$ cat src/rtl/can_clic_arb.sv
// Registered priority arbiter for the CAN-CLIC interrupt controller.
// The top entry is the threshold; a source interrupts only by strictly beating it.
module can_clic_arb #(
    parameter  int N_ENTRIES = 4,
    parameter  int PRIO_W    = 3,
    localparam int IDX_W     = $clog2(N_ENTRIES)
) (
    input  logic                        clk,
    input  logic                        reset,
    input  logic [N_ENTRIES*PRIO_W-1:0] entries,
    output logic                        is_interrupt,
    output logic [IDX_W-1:0]            index
);

    localparam logic [IDX_W-1:0] THR_IDX = IDX_W'(N_ENTRIES - 1);

    logic [PRIO_W-1:0] win_val_s;
    logic [IDX_W-1:0]  win_idx_s;
    logic              is_interrupt_d;
    logic              is_interrupt_q;
    logic [IDX_W-1:0]  index_d;
    logic [IDX_W-1:0]  index_q;

    // Winner scan: ">=" lets the later (higher) index take ties, so the threshold wins ties.
    always_comb begin
        win_val_s = entries[0 +: PRIO_W];
        win_idx_s = {IDX_W{1'b0}};
        for (int k = 1; k < N_ENTRIES; k++) begin
            if (entries[k*PRIO_W +: PRIO_W] >= win_val_s) begin
                win_val_s = entries[k*PRIO_W +: PRIO_W];
                win_idx_s = IDX_W'(k);
            end else begin
                win_val_s = win_val_s;
                win_idx_s = win_idx_s;
            end
        end
    end

    // Next-state decision derived from the winner.
    always_comb begin
        is_interrupt_d = (win_idx_s != THR_IDX);
        index_d        = win_idx_s;
    end

    // Output registers with synchronous reset taking priority.
    always_ff @(posedge clk) begin
        if (reset) begin
            is_interrupt_q <= 1'b0;
            index_q        <= THR_IDX;
        end else begin
            is_interrupt_q <= is_interrupt_d;
            index_q        <= index_d;
        end
    end

    assign is_interrupt = is_interrupt_q;
    assign index        = index_q;

endmodule

$ cat config.mk
export PLATFORM = asap7
export DESIGN_NAME = can_clic_arb
export DESIGN_NICKNAME = d
export VERILOG_FILES = /design/src/rtl/can_clic_arb.sv
export SDC_FILE = /design/constraint.sdc
export NUM_CORES = 1
export LEC_CHECK = 0
export BUFFER_PORTS_ARGS = -buffer_cell BUFx2_ASAP7_75t_R
export CORE_AREA = 1 1 5.1 5.3
export CORNER = BC
export DETAILED_ROUTE_END_ITERATION = 6
export DIE_AREA = 0 0 6.1 6.3
export HOLD_SLACK_MARGIN = 15.0
export PLACE_DENSITY = 0.6
export SLEW_MARGIN = 20
export SYNTH_ARGS = -nofsm -noshare
export SYNTH_HDL_FRONTEND = slang
export SYNTH_SLANG_ARGS = --single-unit
$ cat constraint.sdc
# times in ps, capacitances in fF
create_clock -name clk -period 210 [get_ports clk]
set_input_delay 21 -clock clk [delete_from_list [all_inputs] [get_ports clk]]
set_output_delay 21 -clock clk [all_outputs]
set_load 3 [all_outputs]
==> results of run 1 <==
==> state kept, by name, indices dropped and copies added, names as in the netlist <==
| signal | flops |
|---|---|
| is_interrupt | 1 |
| index | 2 |
==> report_power, final <==
part / switching, mW / internal [mW] / total (mW)
clock network: 0.0111 / 0.0248 / 0.0359
registers: 0.000815 / 0.0262 / 0.0270
logic: 0.0219 / 0.0230 / 0.0449
total: 0.0338 / 0.0740 / 0.108
==> critical path, delay by kind of cell <==
| family | cells | cell delay [ps] |
|---|---|---|
| buffers and inverters | 2 | 28 |
| AO/OA/AOI/OAI | 2 | 42 |
| AND/OR/NAND/NOR | 3 | 67 |
==> area by class of cell <==
type	count	area, µm²	area share, %
flip-flops and latches	3	0.875	11.0
inverters	12	0.569	7.14
clock buffers	4	0.292	3.66
multi-input cells	37	4.18	52.6
repair buffers	16	1.17	14.7
well taps	30	0.875	11.0
==> placed cells by master, fill, tap and decap left out, types with 2 or more instances in the layout <==
master    instances
OR2x2             2
AND4x2            2
MAJx2             3
AO21x1            7
OA21x2            2
NOR2x1            2
BUFx2            20
OR3x1             3
AO221x1           2
AND2x2            3
OR5x1             2
INVx1            11
DFFHQNx1          3
==> through the flow <==
stage	utilization (%)	setup WS (ps)
finish	48.5	64.8
global route	48.5	63.9
CTS	48.5	65.6
detailed placement	46.8	35.8
global placement	46.8	36.2
floorplan	-	54.3
==> per-layer routing <==
metal / share of wire, % / vias up / global-route usage [%] / wire, µm
M7: 0 / - / 0 / 0
M3: 46 / 25 / 7.24 / 47
M6: 0 / 0 / 0 / 0
M5: 9.7 / 0 / 3.26 / 10
M2: 33 / 238 / 6.36 / 34
M1: - / 225 / - / -
M4: 11 / 14 / 2.29 / 11
==> how the worst max path moves through the flow <==
stage               end  slack (ps)  cells past startpoint
5_1_grt        index[0]          64                      7
4_1_cts        index[0]          66                      7
2_1_floorplan  index[0]          54                      6
3_5_place_dp   index[0]          36                      7
6_report       index[0]          65                      7
3_3_place_gp   index[0]          36                      7
==> cell families after synthesis <==
kind of cell	share of synthesized area, %
buffers and inverters	12.4
adders and majority gates	6.82
and+or+nand+nor	31.8
DFF	15.2
AOI/OAI and AO/OA	33.8
==> results_dict.tcl, run 1 <==
set metrics [dict create \
    outcome "finished clean" \
    nets 87 \
    clkTransAtPathRegs_ps 7 \
    die_w_um 6.10 \
    slowest_stage "AND4x2" \
    first_global_vias 537 \
    port_buffers 16 \
    crit_type "in2reg" \
    overflow 0 \
    p_leak_nw 4.44 \
    syn_nets 67 \
    synthTopCellsByArea "DFFHQNx1 (15%), AO21x1 (11%), INVx1 (8.3%), MAJx2 (6.8%), AO221x1 (5.1%)" \
    place_congestion 0.475 \
    drtAntennaViolNets 0 \
    slew-limit-headroom_pct 92.0 \
    slew_violations 0 \
    fillers 95 \
    cts_setup_buffers 0 \
    startpoint_type "input port" \
    clock_path_buffers 2 \
    tightest_slew_ps 25.7 \
    max-vdd-ir-drop_uv 3600 \
    cts_tree "done" \
    cp.arrival_ps 160 \
    yosysTopAreaCell "DFFHQNx1" \
    grt_pass1_wl_um 188 \
    rsz0062_at_grt "no" \
    min_period_over_period_pct 69.2 \
    grt_usage_pct 3.87 \
    worst-path-max-fanout 5 \
    path_cells "BUFx2 > INVx4 > AO221x1 > AND3x2 > OR5x1 > AND4x2 > OA31x2" \
    pin_count 17 \
    drt_iter0_drc 10 \
    min_path_type "in2reg" \
    ctsHtreeMaxLevel 1 \
    hold_violations 0 \
    area_growth_pct 37.9 \
    num_antenna_cells 0 \
    p_total_uw 108 \
    ctsHoldBuffers 0 \
    wl_um 103 \
    post-route-min-period_ps 145 \
    fmax_mhz 6890 \
    syn_area_um2 5.77 \
    worstHoldEndpoint "is_interrupt" \
    setup_viol 0 \
    hp-start "entries[8]" \
    cts_sinks 3 \
    coreArea_um2 16.4 \
    vias 502 \
    synth_flop_cell "DFFHQNx1" \
    critPathMaxStageDelay_ps 29 \
    viasPerCell 4.92 \
    start_util_pct 35.2 \
    synth.distinct_cells 23 \
    ys_seq_area_share_pct 15.2 \
    placed_cell_area_um2 7.67 \
    yosysMostFrequentCell "INVx1" \
    drt_first_pass_iters 3 \
    synth-seq-cells 3 \
    p_per_area_mw_per_mm2 13500 \
    die_area_um2 38.4 \
    grt_start_max_net_pins 8 \
    worstHoldPathCells 4 \
    setup-tns-final_ps 0 \
    critPathRequiredTime_ps 225 \
    final_cell_count_no_fill 102 \
    num_rows 15 \
    end_kind "register" \
    wl_per_cell_um 1.01 \
    synth_top_area_share_pct 15.2 \
    fin_area_um2 7.96 \
    final_layout_size_suffix_gt1_share_pct 52.8 \
    synth.avg_cell_area_um2 0.109 \
    syn_inst 53 \
    dp.cells 98 \
    synthTopCellsByCount "INVx1 (11), AO21x1 (7)" \
    crit_start "entries[2]" \
    max_cap_violations 0 \
    synth_async_sr_flop_share_pct 0 \
    hold_slack_ps 37.9 \
    numCtsBuffers 3 \
    drc_errors 0 \
    fp.dieH_um 6.30 \
    dp_hpwl_um 93 \
    root_buffer "BUFx2" \
    ys_warn_count 1 \
    cts_resized 0 \
]
No activity file was read; power rests on OpenSTA's default activity.
==> run 2: changes to the inputs <==
--- a/config.mk
+++ b/config.mk
@@ -5,13 +5,14 @@
 export SDC_FILE = /design/constraint.sdc
 export NUM_CORES = 1
 export LEC_CHECK = 0
+export ABC_AREA = 1
 export BUFFER_PORTS_ARGS = -buffer_cell BUFx2_ASAP7_75t_R
-export CORE_AREA = 1 1 5.1 5.3
+export CORE_MARGIN = 1
+export CORE_UTILIZATION = 47
 export CORNER = BC
 export DETAILED_ROUTE_END_ITERATION = 6
-export DIE_AREA = 0 0 6.1 6.3
 export HOLD_SLACK_MARGIN = 15.0
-export PLACE_DENSITY = 0.6
+export PLACE_DENSITY = 0.75
 export SLEW_MARGIN = 20
 export SYNTH_ARGS = -nofsm -noshare
 export SYNTH_HDL_FRONTEND = slang
==> constraint.sdc (replaced) <==
# times in ps, capacitances in fF
create_clock -name clk -period 130 [get_ports clk]
set_input_delay 13 -clock clk [delete_from_list [all_inputs] [get_ports clk]]
set_output_delay 13 -clock clk [all_outputs]
set_load 3 [all_outputs]
==> run 2 against run 1 <==
Against the previous run: die area shrank 0.91%; highest routed layer unchanged; sequential cell count is the same; clock power grew 65%; the run now ends with setup timing unresolved; critical endpoint unchanged; global-route usage grew 3.1 points; wire length grew 83%.
==> results_dict.tcl, run 2 <==
set metrics [dict create \
    ctsHoldBuffers 0 \
    num_rows 15 \
    outcome "finished with violations" \
    overflow 0 \
    syn_area_um2 8.18 \
    path_cells "BUFx12f > INVx11 > NOR2x2 > NOR2x1 > OAI21x1 > NOR2x2 > OAI21x1 > OAI21x1 > AOI21x1 > NOR2x2 > OAI21x1" \
    largest_register_ffs 2 \
    synth_async_sr_flop_share_pct 0 \
    m3_wirelength_um 109 \
    crit_start "entries[1]" \
    cts_tree "done" \
    max-vdd-ir-drop_uv 7710 \
    violations "setup timing" \
    grt_usage_pct 6.98 \
    p_leak_nw 9.01 \
    synth.distinct_cells 18 \
    end_kind "register" \
    root_buffer "BUFx2" \
    die_area_um2 38.1 \
    post-route-min-period_ps 142 \
    startpoint_type "input port" \
    crit_type "in2reg" \
    slowest_stage "OAI21x1" \
    wl_per_cell_um 1.20 \
    slew-limit-headroom_pct 85.5 \
    dp_slack_ps -58.0 \
    rsz0062_at_grt "yes" \
    nets 142 \
    ys_seq_area_share_pct 10.7 \
    synth_flop_cell "DFFHQNx1" \
    cts_sinks 3 \
    synth_top_area_share_pct 17.1 \
    final_layout_size_suffix_gt1_share_pct 54.3 \
    drt_first_pass_iters 4 \
    grt_pass1_wl_um 325 \
    start_util_pct 49.2 \
    final_cell_count_no_fill 157 \
    power_frac_clock_pct 23.7 \
    regArea_um2 0.875 \
    cp_common_cell "OAI21x1" \
    critPathRequiredTime_ps 144 \
    layout_commonest_cell "BUFx3" \
    fin_area_um2 14.0 \
    p_sw_share_pct 39.3 \
    seq_power_share_pct 16.8 \
    drtAntennaViolNets 0 \
    coreArea_um2 16.6 \
    wl_m2_um 56 \
    multi_input_area_um2 6.59 \
    switchingPower_uw 98.2 \
    fp.dieH_um 6.17 \
    fillers 74 \
    ctsHtreeMaxLevel 1 \
    cp.arrival_ps 156 \
    die_w_um 6.17 \
    drc_errors 0 \
    worst-path-max-fanout 5 \
    p_int_uw 151 \
    hp-start "reset" \
    synthTopCellsByCount "INVx1 (14), NOR2x1 (14), NAND2x1 (12), OAI21x1 (12), AOI21x1 (9)" \
    critPathMaxStageDelay_ps 25 \
    place_congestion 0.467 \
    min_path_type "in2reg" \
    synth.avg_cell_area_um2 0.0997 \
    p_total_uw 250 \
    clock_path_buffers 2 \
    yosysTopAreaCell "OAI21x1" \
    wl_um 188 \
    viasPerCell 4.90 \
    tightest_slew_ps 46.5 \
    p_per_area_mw_per_mm2 17800 \
    setup_ws_ps -12.0 \
    synth-seq-cells 3 \
    dp_hpwl_um 150 \
    ys_warn_count 1 \
    synthTopCellsByArea "OAI21x1 (17%), NOR2x1 (15%), AOI21x1 (13%), NAND2x1 (13%), DFFHQNx1 (11%)" \
    dp.cells 150 \
    hold_violations 0 \
    setup_viol 3 \
    vias 769 \
    slew_violations 0 \
    combPwrFrac_pct 59.5 \
    num_antenna_cells 0 \
    pin_count 17 \
    port_buffers 16 \
    syn_nets 96 \
    numCtsBuffers 3 \
    clkTransAtPathRegs_ps 7 \
    syn_inst 82 \
    grt_start_max_net_pins 6 \
    first_global_vias 845 \
    max_cap_violations 0 \
    layout_common_cells "BUFx3 (26), BUFx2 (14), OAI21x1 (12), INVx1 (11)" \
    utilization_pct 84.2 \
    placed_cell_area_um2 12.4 \
    setup-tns-final_ps -32.6 \
    min_period_over_period_pct 109 \
    worstHoldPathCells 4 \
    fmax_mhz 7040 \
    drt_iter0_drc 12 \
    hold_slack_ps 20.7 \
    area_growth_pct 71.1 \
    route.m4.wl_um 15 \
]
run 2: cell types whose count changed in the layout (fill, tap and decap cells not counted), moves of 3 or more:
cell / before / now
BUFx2: 20 / 14
NAND2x2: 0 / 4
BUFx3: 0 / 26
OR3x1: 3 / 0
AOI21x1: 0 / 9
AO21x1: 7 / 2
NOR2x1: 2 / 10
BUFx12f: 0 / 3
INVx2: 0 / 3
OAI21x1: 1 / 12
NOR2x2: 1 / 6
MAJx2: 3 / 0
NAND2x1: 1 / 10
run 2: final timing paths:
kind                       end  slack, ps
worst max-delay path  index[0]        -12
worst min-delay path  index[0]         21
run 2: repair_timing:
action                                  4_1_cts  5_1_grt
gates resized for setup                      28        0
endpoints found under the setup margin        3        3
setup buffers                                 2        1
endpoints found under the hold margin         0        0
pin swaps                                    20        4
run 2: worst max-delay path: cells and delay by family:
| kind | cells | cell delay [ps] |
|---|---|---|
| AOI/OAI and AO/OA | 5 | 76 |
| and+or+nand+nor | 4 | 47 |
| buffers and inverters | 2 | 17 |
run 2: power groups by stage:
stage / clock, mW / sequential (mW) / combinational (mW)
global route: 0.0600 / 0.0421 / 0.154
CTS: 0.0583 / 0.0420 / 0.147
finish: 0.0591 / 0.0420 / 0.149
global placement: 0 / 0.0427 / 0.130
detailed placement: 0 / 0.0427 / 0.132
floorplan: 0 / 0.0427 / 0.0815
run 2: layer usage:
layer / vias up / track usage, % / share of wire (%)
M1: 346 / - / -
M2: 387 / 11.5 / 30
M3: 27 / 17.4 / 58
M4: 9 / 1.87 / 8.0
M5: 0 / 2.52 / 3.7
M6: 0 / 0 / 0
M7: - / 0 / 0
run 2: cell type report:
type	instances	share of cell area (%)
Multi-Input combinational cell	59	47.1
Timing Repair Buffer	41	29.2
Inverter	20	9.17
Sequential cell	3	6.25
Tap cell	30	6.25
Clock buffer	4	2.08
run 2: cells by family (layout without fill, tap and decap cells):
group	Yosys count	in the layout	share of synthesized area, %
compound gates	27	27	38.3
xor+xnor	1	1	1.96
buf+inv	20	65	13.0
flops	3	3	10.7
simple gates	31	31	36.0
==> run 3: changes to the inputs <==
--- a/config.mk
+++ b/config.mk
@@ -12,7 +12,8 @@
 export CORNER = BC
 export DETAILED_ROUTE_END_ITERATION = 6
 export HOLD_SLACK_MARGIN = 15.0
-export PLACE_DENSITY = 0.75
+export MAX_ROUTING_LAYER = M5
+export PLACE_DENSITY = 0.76
 export SLEW_MARGIN = 20
 export SYNTH_ARGS = -nofsm -noshare
 export SYNTH_HDL_FRONTEND = slang
==> run 3 against run 2 <==
Against the previous run: sequential cell count unchanged; worst setup slack got worse by 0.74 ps; design area decreased by 2.5%; critical path type unchanged; via count decreased by 4.3%; largest cell class unchanged; clock power about the same; worst hold slack got worse by 0.83 ps; total power decreased by 1.5%; die area unchanged; the run still ends with setup timing unresolved.
==> results_dict.tcl, run 3 (synthesis gave the netlist of run 2 again) <==
set metrics [dict create \
    place_congestion 0.532 \
    drtAntennaViolNets 0 \
    largest_register_ffs 2 \
    final_cell_count_no_fill 154 \
    wl_per_cell_um 1.19 \
    rsz0062_at_grt "yes" \
    start_util_pct 49.2 \
    max_cap_violations 0 \
    cts_tree "done" \
    vias 736 \
    area_growth_pct 66.9 \
    slew-limit-headroom_pct 85.5 \
    p_leak_nw 8.71 \
    grt_pass1_wl_um 309 \
    numCtsBuffers 3 \
    fillers 84 \
    min_period_over_period_pct 110 \
    critPathMaxStageDelay_ps 25 \
    viasPerCell 4.78 \
    dp_hpwl_um 154 \
    slowest_stage "OAI21x1" \
    outcome "finished with violations" \
    grt_start_max_net_pins 6 \
    end_kind "register" \
    path_cells "BUFx12f > INVx11 > NAND2x1 > NAND2x1 > OAI21x1 > NOR2x2 > OAI21x1 > OAI21x1 > AOI21x1 > NOR2x2 > OAI21x1" \
    startpoint_type "input port" \
    die_area_um2 38.1 \
    drc_errors 0 \
    cp_top_family "compound AO/OA/AOI/OAI gates" \
    cp.arrival_ps 157 \
    overflow 0 \
    m2_usage_pct 12.1 \
    layout_common_cells "BUFx3 (22), BUFx2 (14), OAI21x1 (12), INVx1 (11)" \
    ctsHoldBuffers 0 \
    drt_iter0_drc 1 \
    multi_input_area_um2 6.59 \
    tightest_slew_ps 46.5 \
    globalRoutem3Util_pct 15.3 \
    hp-start "reset" \
    cp_common_cell "OAI21x1" \
    m4_usage_pct 1.76 \
    p_per_area_mw_per_mm2 18000 \
    crit_type "in2reg" \
    num_antenna_cells 0 \
    slew_violations 0 \
    root_buffer "BUFx2" \
    worstHoldPathCells 4 \
    worstHoldEndpoint "index[0]" \
    clkTransAtPathRegs_ps 8 \
    max-vdd-ir-drop_uv 5430 \
    min_path_type "in2reg" \
    die_w_um 6.17 \
    fp.dieH_um 6.17 \
    hold_violations 0 \
    cts_sinks 3 \
    grt_usage_pct 8.91 \
    violations "setup timing" \
    setup_viol 3 \
    regArea_um2 0.875 \
    path_buf_inv 2 \
    critPathRequiredTime_ps 144 \
    final_layout_size_suffix_gt1_share_pct 53.2 \
    fmax_mhz 7010 \
    coreArea_um2 16.6 \
    worst-path-max-fanout 5 \
    drt_first_pass_iters 2 \
    wl_um 183 \
    top_usage_layer "M3" \
    layout_commonest_cell "BUFx3" \
    dp.cells 148 \
    port_buffers 16 \
    nets 139 \
    post-route-min-period_ps 143 \
    ctsHtreeMaxLevel 1 \
    num_rows 15 \
    utilization_pct 82.1 \
    clock_path_buffers 2 \
    setup_ws_ps -12.8 \
    first_global_vias 791 \
    pin_count 17 \
]
## run 3: changes by cell type in the layout (fill, tap and decap cells not counted)
cell / delta
BUFx12f: -1
BUFx3: -4
BUFx4f: +1
BUFx6f: +1
## run 3: how the worst max path moves through the flow
stage	from	endpoint	slack [ps]	cells past startpoint
2_1_floorplan	entries[1]	index[0]	-23	10
3_3_place_gp	entries[1]	index[0]	-54	11
3_5_place_dp	entries[1]	index[0]	-58	11
4_1_cts	entries[1]	index[0]	-10	11
5_1_grt	entries[1]	index[0]	-18	11
6_report	entries[1]	index[0]	-13	11
## run 3: final cells by class
type / instances / share of cell area, %
multi-input combinational: 59 / 48.3
inverter: 20 / 9.40
tap: 30 / 6.41
timing repair buffer: 38 / 27.4
clock buffer: 4 / 2.14
sequential: 3 / 6.41
## run 3: per-stage QoR
step | cell area [µm²] | power (mW) | worst slack (ps) | hold slack (ps) | TNS [ps]
after floorplan | 8.44 | 0.124 | -23.1 | 26.8 | -66.3
after detailed placement | 12.2 | 0.173 | -57.7 | 47.4 | -167
final | 13.6 | 0.246 | -12.8 | 19.9 | -31.5
after CTS | 13.6 | 0.246 | -10.3 | 19.6 | -25.3
after global placement | 12.2 | 0.171 | -53.7 | 46.5 | -156
after global routing | 13.6 | 0.254 | -18.1 | 20.3 | -46.2
## run 3: layer usage
| metal | routed length (µm) | up-vias |
|---|---|---|
| M7 | 0 | - |
| M6 | 0 | 0 |
| M5 | 13 | 0 |
| M4 | 8 | 13 |
| M3 | 98 | 22 |
| M2 | 62 | 361 |
| M1 | - | 340 |
## run 3: worst min-delay path, stage by stage
cell and delay [ps]:
BUFx2 11, AO221x1 16, AOI21x1 8, OAI21x1 7
## run 3: repair_timing
| item | 4_1_cts | 5_1_grt |
|---|---|---|
| pin swaps | 17 | 2 |
| setup endpoints to repair | 3 | 3 |
| setup buffers | 2 | 0 |
| resized for setup | 28 | 0 |
## run 3: where the power goes
group	internal, mW	switching [mW]	total [mW]	leakage, nW
logic	0.0676	0.0773	0.145	8.11
registers	0.0410	0.00113	0.0421	0.426
clock network	0.0401	0.0188	0.0589	0.174
